===== src/rtl/instr_encoder.sv =====
// Encodes instruction requests into 32-bit MIPS words and streams them into
// instruction memory at consecutive word addresses, with optional branch delay-slot NOPs.
module instr_encoder #(
    parameter int unsigned ADDR_W     = 10,
    parameter int unsigned DEPTH      = 1024,
    parameter bit          DELAY_SLOT = 1'b0
) (
    input  logic              clk_i,
    input  logic              rst_ni,
    input  logic              clear_i,
    input  logic              req_valid_i,
    output logic              req_ready_o,
    input  logic [3:0]        req_kind_i,
    input  logic [4:0]        req_rs_i,
    input  logic [4:0]        req_rt_i,
    input  logic [4:0]        req_rd_i,
    input  logic [15:0]       req_imm_i,
    input  logic [25:0]       req_target_i,
    output logic              im_we_o,
    output logic [ADDR_W-1:0] im_addr_o,
    output logic [31:0]       im_wdata_o,
    output logic [ADDR_W:0]   count_o,
    output logic              full_o,
    output logic              err_o
);

    typedef enum logic [1:0] {StIdle, StEmit, StEmitNop} state_e;

    localparam logic [ADDR_W:0] DepthC = (ADDR_W + 1)'(DEPTH);
    localparam logic [ADDR_W:0] OneC   = (ADDR_W + 1)'(1);

    state_e            state_q;
    logic [ADDR_W:0]   count_q;
    logic [ADDR_W:0]   count_inc;
    logic [ADDR_W-1:0] addr_q;
    logic [31:0]       wdata_q;
    logic              we_q;
    logic              err_q;
    logic              slot_q;
    logic              full;
    logic              kind_legal;
    logic              is_branch;
    logic [31:0]       enc_word;

    assign count_inc   = count_q + OneC;
    assign full        = (count_q == DepthC);
    assign kind_legal  = (req_kind_i <= 4'd8);
    assign is_branch   = (req_kind_i == 4'd2) || (req_kind_i == 4'd7) || (req_kind_i == 4'd8);
    assign req_ready_o = (state_q == StIdle) && !full;

    always_comb begin
        enc_word = '0;
        case (req_kind_i)
            4'd0:    enc_word = {6'b000000, req_rs_i, req_rt_i, req_rd_i, 5'b00000, 6'b100001};
            4'd1:    enc_word = {6'b000000, req_rs_i, req_rt_i, req_rd_i, 5'b00000, 6'b100011};
            4'd2:    enc_word = {6'b000000, req_rs_i, 15'b0, 6'b001000};
            4'd3:    enc_word = {6'b001101, req_rs_i, req_rt_i, req_imm_i};
            4'd4:    enc_word = {6'b001111, 5'b00000, req_rt_i, req_imm_i};
            4'd5:    enc_word = {6'b100011, req_rs_i, req_rt_i, req_imm_i};
            4'd6:    enc_word = {6'b101011, req_rs_i, req_rt_i, req_imm_i};
            4'd7:    enc_word = {6'b000100, req_rs_i, req_rt_i, req_imm_i};
            4'd8:    enc_word = {6'b000011, req_target_i};
            default: enc_word = '0;
        endcase
    end

    always_ff @(posedge clk_i or negedge rst_ni) begin
        if (!rst_ni) begin
            state_q <= StIdle;
            count_q <= '0;
            addr_q  <= '0;
            wdata_q <= '0;
            we_q    <= 1'b0;
            err_q   <= 1'b0;
            slot_q  <= 1'b0;
        end else if (clear_i) begin
            state_q <= StIdle;
            count_q <= '0;
            addr_q  <= '0;
            wdata_q <= '0;
            we_q    <= 1'b0;
            err_q   <= 1'b0;
            slot_q  <= 1'b0;
        end else begin
            unique case (state_q)
                StIdle: begin
                    if (req_valid_i && req_ready_o) begin
                        if (kind_legal) begin
                            state_q <= StEmit;
                            we_q    <= 1'b1;
                            addr_q  <= count_q[ADDR_W-1:0];
                            wdata_q <= enc_word;
                            slot_q  <= DELAY_SLOT && is_branch;
                        end else begin
                            err_q <= 1'b1;
                        end
                    end
                end
                StEmit: begin
                    count_q <= count_inc;
                    if (slot_q && (count_inc != DepthC)) begin
                        state_q <= StEmitNop;
                        addr_q  <= count_inc[ADDR_W-1:0];
                        wdata_q <= '0;
                    end else begin
                        // A delay slot that would not fit in memory is dropped and flagged.
                        state_q <= StIdle;
                        we_q    <= 1'b0;
                        if (slot_q) begin
                            err_q <= 1'b1;
                        end
                    end
                end
                StEmitNop: begin
                    count_q <= count_inc;
                    state_q <= StIdle;
                    we_q    <= 1'b0;
                end
                default: begin
                    state_q <= StIdle;
                    we_q    <= 1'b0;
                end
            endcase
        end
    end

    assign im_we_o    = we_q;
    assign im_addr_o  = addr_q;
    assign im_wdata_o = wdata_q;
    assign count_o    = count_q;
    assign full_o     = full;
    assign err_o      = err_q;

endmodule


===== config.mk =====
export PLATFORM = asap7
export DESIGN_NAME = instr_encoder
export DESIGN_NICKNAME = d
export VERILOG_FILES = /design/src/rtl/instr_encoder.sv
export SDC_FILE = /design/constraint.sdc
export NUM_CORES = 1
export LEC_CHECK = 0
export ABC_AREA = 1
export BUFFER_PORTS_ARGS = -buffer_cell BUFx2_ASAP7_75t_R
export CAP_MARGIN = 20
export CELL_PAD_IN_SITES_DETAIL_PLACEMENT = 2
export CELL_PAD_IN_SITES_GLOBAL_PLACEMENT = 2
export CORE_MARGIN = 1
export CORE_UTILIZATION = 36
export CORNER = BC
export DETAILED_ROUTE_END_ITERATION = 12
export HOLD_SLACK_MARGIN = 12.0
export PLACE_DENSITY_LB_ADDON = 0.1
export SKIP_CTS_REPAIR_TIMING = 1
export SYNTH_ARGS = -nofsm -noshare
export SYNTH_HDL_FRONTEND = slang
export SYNTH_SLANG_ARGS = --single-unit

===== constraint.sdc =====
# times in ps, capacitances in fF
create_clock -name clk_i -period 540 [get_ports clk_i]
set_clock_uncertainty 5 [all_clocks]
set_input_delay 108 -clock clk_i [delete_from_list [all_inputs] [get_ports clk_i]]
set_output_delay 108 -clock clk_i [all_outputs]
set_load 3 [all_outputs]

==> results of run 1 <==
## layout make-up
class                           count  share of cell area [%]
Tap cell                           88                    3.97
Inverter                           72                    5.00
Sequential cell                    54                    31.6
Tie cell                           55                    3.72
Clock buffer                        8                    1.53
Timing Repair Buffer              122                    13.8
Multi-Input combinational cell    251                    40.4
## state kept, by name (all words and copies together), names as in the netlist
signal	count
im_wdata_o	31
count_o	11
im_addr_o	10
err_o	1
state_q	1
## power groups by stage
stage / sequential [mW] / combinational, mW / clock (mW)
2_1_floorplan: 0.121 / 0.0781 / 0
3_3_place_gp: 0.122 / 0.106 / 0
3_5_place_dp: 0.122 / 0.107 / 0
4_1_cts: 0.118 / 0.107 / 0.0961
5_1_grt: 0.119 / 0.112 / 0.0997
6_report: 0.118 / 0.106 / 0.0935
## cells in the mapped netlist, drive strengths merged
cell type and number:
TIELO 1, AOI22 1, NOR2 49, OAI22 1, NOR3 2, DFFASRHQN 54, NAND2 68, AND3 10
AO21 34, OR2 1, OAI21 26, OA22 2, OR3 1, NAND3 3, BUF 21, INV 72
AND4 1, AOI21 38, OA21 6, TIEHI 1, AND2 8
## worst register-to-register path, stage delays in order, from the launching register on
cell and delay (ps):
DFFASRHQNx1_ASAP7_75t_R 62, NAND2x2_ASAP7_75t_R 19, NOR2x1_ASAP7_75t_R 15, NAND2x1_ASAP7_75t_R 14, OAI21x1_ASAP7_75t_R 14, OAI21x1_ASAP7_75t_R 15
BUFx3_ASAP7_75t_R 56, OAI21x1_ASAP7_75t_R 58, OAI21x1_ASAP7_75t_R 9
## final timing paths
check                        startpoint       endpoint  depth (start not counted)
hold reg to reg            im_addr_o[7]   im_addr_o[7]                          1
max in group asynchronous        rst_ni     count_o[9]                          1
min in group asynchronous        rst_ni  im_wdata_o[7]                          1
hold / removal             im_addr_o[7]   im_addr_o[7]                          1
setup reg to reg             count_o[0]   im_addr_o[7]                          8
setup / recovery             count_o[0]    req_ready_o                          5
## stage by stage
step	power (mW)	hold WS (ps)
2_1_floorplan	0.199	31.8
3_5_place_dp	0.228	33.4
5_1_grt	0.331	34.5
6_report	0.317	33.5
4_1_cts	0.321	33.7
3_3_place_gp	0.227	33.0
## metal layers
| layer | vias up | share of wire (%) | track usage [%] |
|---|---|---|---|
| M1 | 1501 | - | - |
| M2 | 2036 | 38 | 16.3 |
| M3 | 186 | 48 | 15.5 |
| M4 | 65 | 9.0 | 3.34 |
| M5 | 0 | 5.4 | 2.85 |
| M6 | 0 | 0 | 0 |
| M7 | - | 0 | 0 |
## cell families (layout without fill, tap and decap cells)
logic type / Yosys count / after routing
AND/OR/NAND/NOR: 143 / 143
AO/OA/AOI/OAI: 108 / 108
buffers and inverters: 93 / 202
other: 2 / 55
flip-flops: 54 / 54
==> results.yml, run 1 <==
status:
  run_status: "complete, no violations"
finish:
  layout.filler_cells: 1029
  layout_common_cells: "BUFx2_ASAP7_75t_R (121), INVx1_ASAP7_75t_R (68), NAND2x1_ASAP7_75t_R (64), DFFASRHQNx1_ASAP7_75t_R (54), TIEHIx1_ASAP7_75t_R (54)"
  layout.nets: 626
  layout.cells.most_common: "BUFx2_ASAP7_75t_R"
  multiInputGateArea_um2: 26.1
  number_of_antenna_diodes: 0
  utilization_pct: 45.2
  seqCellArea_um2: 20.5
  ratio_of_cells_with_drive_above_1_in_the_final_layout_pct: 31.7
  layoutNonFillerInstCount: 650
  syn_to_final_growth_pct: 22.7
  fin_area_um2: 64.7
routing:
  drtAntennaViolNets: 0
  routed_wire_length_um: 1180
  dr_wl_m3_um: 563
  drt_first_pass_iters: 2
  m4_length_um: 106
  post_drt_via_cell_ratio: 5.83
  post_drt_wl_per_cell_um: 1.82
  drt-initial-drc-count: 65
  detail_route.wirelength.m2_um: 449
  drc_errors: 0
  vias: 3788
synthesis:
  dominant_combinational_cell_family_by_area_after_synthesis: "simple AND/OR/NAND/NOR gates"
  synth_top_area_cell: "DFFASRHQNx1_ASAP7_75t_R"
  synth.yosys.seq_area_share_pct: 38.8
  complex_gate_fraction_of_the_synthesized_area_pct: 22.1
  ys_seq_elements: 54
  synthesis.yosys.warnings: 1
  synth_area_um2: 52.8
  yosys.area_share.simple_pct: 27.4
  ys_types: 31
  syn-mean-instance-area_um2: 0.132
  post_synth_fa_ha_maj_area_fraction_pct: 0
  synth.top_cell.area_share_pct: 38.8
  post_synthesis_share_of_cell_area_spent_on_xor_and_xnor_gates_pct: 0
  postSynthCellCount: 400
  synthTopCellsByArea: "DFFASRHQNx1_ASAP7_75t_R (39%), NAND2x1_ASAP7_75t_R (11%), AOI21x1_ASAP7_75t_R (8.4%)"
placement:
  place_worst_setup_slack_ps: 201
  placed_cell_count: 642
  detailedPlacementHpwl_um: 942
  globalplace.congestion: 0.508
  port_buffers: 120
  postPlaceCellArea_um2: 63.7
setup_path:
  worst-path-buf-inv: 1
  end_kind: "primary output"
  worstPathRequired_ps: 427
  crit_chain: "NAND2x2, NOR2x1, AND3x1, NOR2x1, BUFx2"
  critical_path_class: "reg2out"
  critical-path-top-cell-by-count: "NOR2x1_ASAP7_75t_R"
  maximum_fanout_encountered_on_the_critical_timing_path: 5
  worstSetupStartpointType: "flip-flop"
  worst_path_max_delay_cell: "DFFASRHQNx1_ASAP7_75t_R"
  critPathTopFamily: "flip-flops"
  critical-path-max-stage-delay_ps: 62
  crit_arrival_ps: 185
  r2r_setup_slack_ps: 261
cts:
  clkSlewWorstSetupHoldPaths_ps: 22
  cts_tree: "built"
  clk-insertion-delay-late_ps: 45
  clk_root_buffer_cell: "BUFx4_ASAP7_75t_R"
  clock_tree.htree_level_count: 2
  num_clock_sinks: 54
  clockBufferDepth: 2
  cts_bufs_inserted: 5
global_route:
  first_global_vias: 4098
  grt_max_degree: 55
  first_pass_grt_wire_length_um: 1960
  gr_ovfl_total: 0
  grt_util_all_layers_pct: 7.76
sta:
  final.period_utilization_pct: 55.3
  max_freq_mhz: 3350
  setup_viol: 0
  setup_ws_ps: 242
  finalSetupTns_ps: 0
  max_slew.worst_pin.slew_ps: 203
  unrepaired_setup_endpoints_after_global_routing: "no"
  slew_headroom_pct: 36.7
  finalMaxSlewViolations: 0
  post-route-min-period_ps: 298
  timing_hold_violations_final: 0
power_and_ir_drop:
  power.static_leakage_nw: 31.0
  peakVddDrop_uv: 1420
  power.combinational.fraction_pct: 33.3
  proportion_of_power_drawn_by_the_clock_network_pct: 29.5
  pwr-share-seq_pct: 37.3
  p_per_area_nw_per_um2: 4910
  fraction_of_power_spent_switching_nets_pct: 37.3
  internal-power_mw: 0.199
  power_switching_mw: 0.118
floorplan:
  dieWidth_um: 14.1
  fp-row-count: 44
  die_height_um: 14.1
  design.die.area_um2: 199
  io_pins: 122
  initial_utilization_pct: 36.9
  design.core.area_um2: 143
job:
  max_cap_viol_count: 0
min_path:
  hold_class: "reg2reg"
Note: power is estimated with default switching activity, not from simulation.
==> run 2, diff against run 1 <==
--- a/config.mk
+++ b/config.mk
@@ -11,7 +11,7 @@
 export CELL_PAD_IN_SITES_DETAIL_PLACEMENT = 2
 export CELL_PAD_IN_SITES_GLOBAL_PLACEMENT = 2
 export CORE_MARGIN = 1
-export CORE_UTILIZATION = 36
+export CORE_UTILIZATION = 33
 export CORNER = BC
 export DETAILED_ROUTE_END_ITERATION = 12
 export HOLD_SLACK_MARGIN = 12.0
==> constraint.sdc (replaced) <==
# times in ps, capacitances in fF
create_clock -name clk_i -period 308 [get_ports clk_i]
set_clock_uncertainty 5 [all_clocks]
set_input_delay 61.6 -clock clk_i [delete_from_list [all_inputs] [get_ports clk_i]]
set_output_delay 61.6 -clock clk_i [all_outputs]
set_load 3 [all_outputs]
==> run 2 against run 1 <==
Sequential cell count is the same. Global-route usage shrank 0.47 points. Largest cell class unchanged. Critical path type unchanged. Largest power group unchanged. Sequential share of layout area fell by 0.30 points. Via count increased by 1.2%. Non-clock buffer count rose by 4. Hold slack lost 14 ps. Critical endpoint unchanged. Final area grew 0.97%. Routed wire length up 4.8%. Clock power grew 70%.
==> results.yml, run 2 (synthesized netlist as in run 1, its figures left out) <==
cts:
  num_clock_sinks: 54
  clockBufferDepth: 2
  clk-insertion-delay-late_ps: 46
  cts_bufs_inserted: 5
  clkSlewWorstSetupHoldPaths_ps: 23
  clock_tree.htree_level_count: 2
  clk_root_buffer_cell: "BUFx4_ASAP7_75t_R"
  cts_tree: "built"
sta:
  final.period_utilization_pct: 82.2
  finalMaxSlewViolations: 0
  unrepaired_setup_endpoints_after_global_routing: "no"
  hold_ws_ps: 19.1
  max_freq_mhz: 3950
  timing_hold_violations_final: 0
  max_slew.worst_pin.slew_ps: 200
  slew_headroom_pct: 37.4
  post-route-min-period_ps: 253
  finalSetupTns_ps: 0
  setup_viol: 0
finish:
  ratio_of_cells_with_drive_above_1_in_the_final_layout_pct: 32.2
  number_of_antenna_diodes: 0
  fin_area_um2: 65.3
  layout.cells.most_common: "BUFx2_ASAP7_75t_R"
  layout.nets: 630
  layout.filler_cells: 1058
  syn_to_final_growth_pct: 23.9
  layout_common_cells: "BUFx2_ASAP7_75t_R (121), INVx1_ASAP7_75t_R (68), NAND2x1_ASAP7_75t_R (64), DFFASRHQNx1_ASAP7_75t_R (54), TIEHIx1_ASAP7_75t_R (54)"
  largest_register_ffs: 31
routing:
  drt_first_pass_iters: 3
  drtAntennaViolNets: 0
  routed_wire_length_um: 1240
  route.top_layer_used: "M5"
  drc_errors: 0
  post_drt_wl_per_cell_um: 1.88
  dr_wl_m3_um: 598
  post_drt_via_cell_ratio: 5.83
  vias: 3834
  m4_length_um: 110
  drt-initial-drc-count: 66
  detail_route.wirelength.m2_um: 461
power_and_ir_drop:
  power.static_leakage_nw: 31.6
  peakVddDrop_uv: 2250
  p_per_area_nw_per_um2: 8430
global_route:
  first_global_vias: 4135
  first_pass_grt_wire_length_um: 1970
  gr_ovfl_total: 0
  grt_util_all_layers_pct: 7.29
  grt_max_degree: 55
floorplan:
  fp-row-count: 46
  initial_utilization_pct: 33.8
  design.die.area_um2: 214
  dieWidth_um: 14.6
  io_pins: 122
  die_height_um: 14.6
  design.core.area_um2: 156
setup_path:
  critPathTopFamily: "flip-flops"
  rr_worst_depth: 8
  worstSetupStartpointType: "flip-flop"
  r2r_setup_slack_ps: 69
  worstPathRequired_ps: 241
  r2r-start: "count_o[6]"
  crit-reg2reg-capture: "im_wdata_o[18]"
  maximum_fanout_encountered_on_the_critical_timing_path: 6
  crit_chain: "AND3x4, AND3x1, NOR2x1, BUFx2"
  worst_path_max_delay_cell: "DFFASRHQNx1_ASAP7_75t_R"
  crit_arrival_ps: 187
  worst-path-buf-inv: 1
  critical-path-max-stage-delay_ps: 64
  end_kind: "primary output"
  critical_path_class: "reg2out"
placement:
  detailedPlacementHpwl_um: 982
  globalplace.congestion: 0.519
  port_buffers: 120
  postPlaceCellArea_um2: 64.4
job:
  max_cap_viol_count: 0
status:
  run_status: "complete, no violations"
min_path:
  hold_start: "clear_i"
  worstHoldPathCells: 2
  endpoint_of_the_worst_hold_timing_path: "err_o"
  hold_class: "in2reg"
run 2: changes by cell type in the layout (fill, tap and decap cells not counted):
cell                before  now
BUFx6f_ASAP7_75t_R       0    4
BUFx8_ASAP7_75t_R        1    0
INVx5_ASAP7_75t_R        0    1
run 2: where the power goes:
part	leakage [nW]	internal, mW	switching (mW)
clock network	0.734	0.0681	0.0908
logic	25.0	0.0671	0.117
registers	5.83	0.200	0.00713
total	31.6	0.336	0.215
run 2: worst max path at each step:
stage	startpoint	to	slack [ps]	depth (start not counted)
floorplan	req_kind_i[0]	im_wdata_o[28]	105	9
global placement	req_kind_i[0]	im_wdata_o[1]	69	9
detailed placement	req_kind_i[0]	im_wdata_o[8]	64	9
CTS	count_o[6]	req_ready_o	52	5
global route	count_o[6]	req_ready_o	46	5
finish	count_o[7]	req_ready_o	55	4
run 2: worst register-to-register path, stage delays in order (launching register included):
cell	delay (ps)
DFFASRHQNx1_ASAP7_75t_R	68
NAND2x2_ASAP7_75t_R	20
NOR2x1_ASAP7_75t_R	12
INVx1_ASAP7_75t_R	10
OAI21x1_ASAP7_75t_R	14
OAI21x1_ASAP7_75t_R	21
BUFx6f_ASAP7_75t_R	38
NOR2x1_ASAP7_75t_R	26
AOI21x1_ASAP7_75t_R	12
run 2: layout make-up:
class                           instances  area, µm²  share of cell area (%)
Sequential cell                        54       20.5                    31.3
Clock buffer                            7      0.816                    1.25
Tie cell                               55       2.41                    3.68
Inverter                               72       3.24                    4.95
Multi-Input combinational cell        251       26.1                    40.0
Tap cell                               92       2.68                    4.11
Timing Repair Buffer                  126       9.51                    14.6
Clock inverter                          1      0.102                   0.156
run 2: per-stage QoR:
stage / instances / setup WS, ps / power, mW / util [%]
finish: 658 / 54.7 / 0.551 / 41.8
global route: 658 / 46.3 / 0.573 / 41.8
CTS: 658 / 51.7 / 0.558 / 41.8
detailed placement: 650 / 63.7 / 0.400 / 41.2
global placement: 650 / 69.2 / 0.398 / 41.2
floorplan: 453 / 105 / 0.348 / -
run 2: per-layer routing:
layer  global-route usage (%)  vias to the layer above
M4                       3.48                       66
M6                          0                        0
M7                          0                        -
M3                       14.9                      164
M2                       14.5                     2095
M1                          -                     1509
M5                       2.79                        0
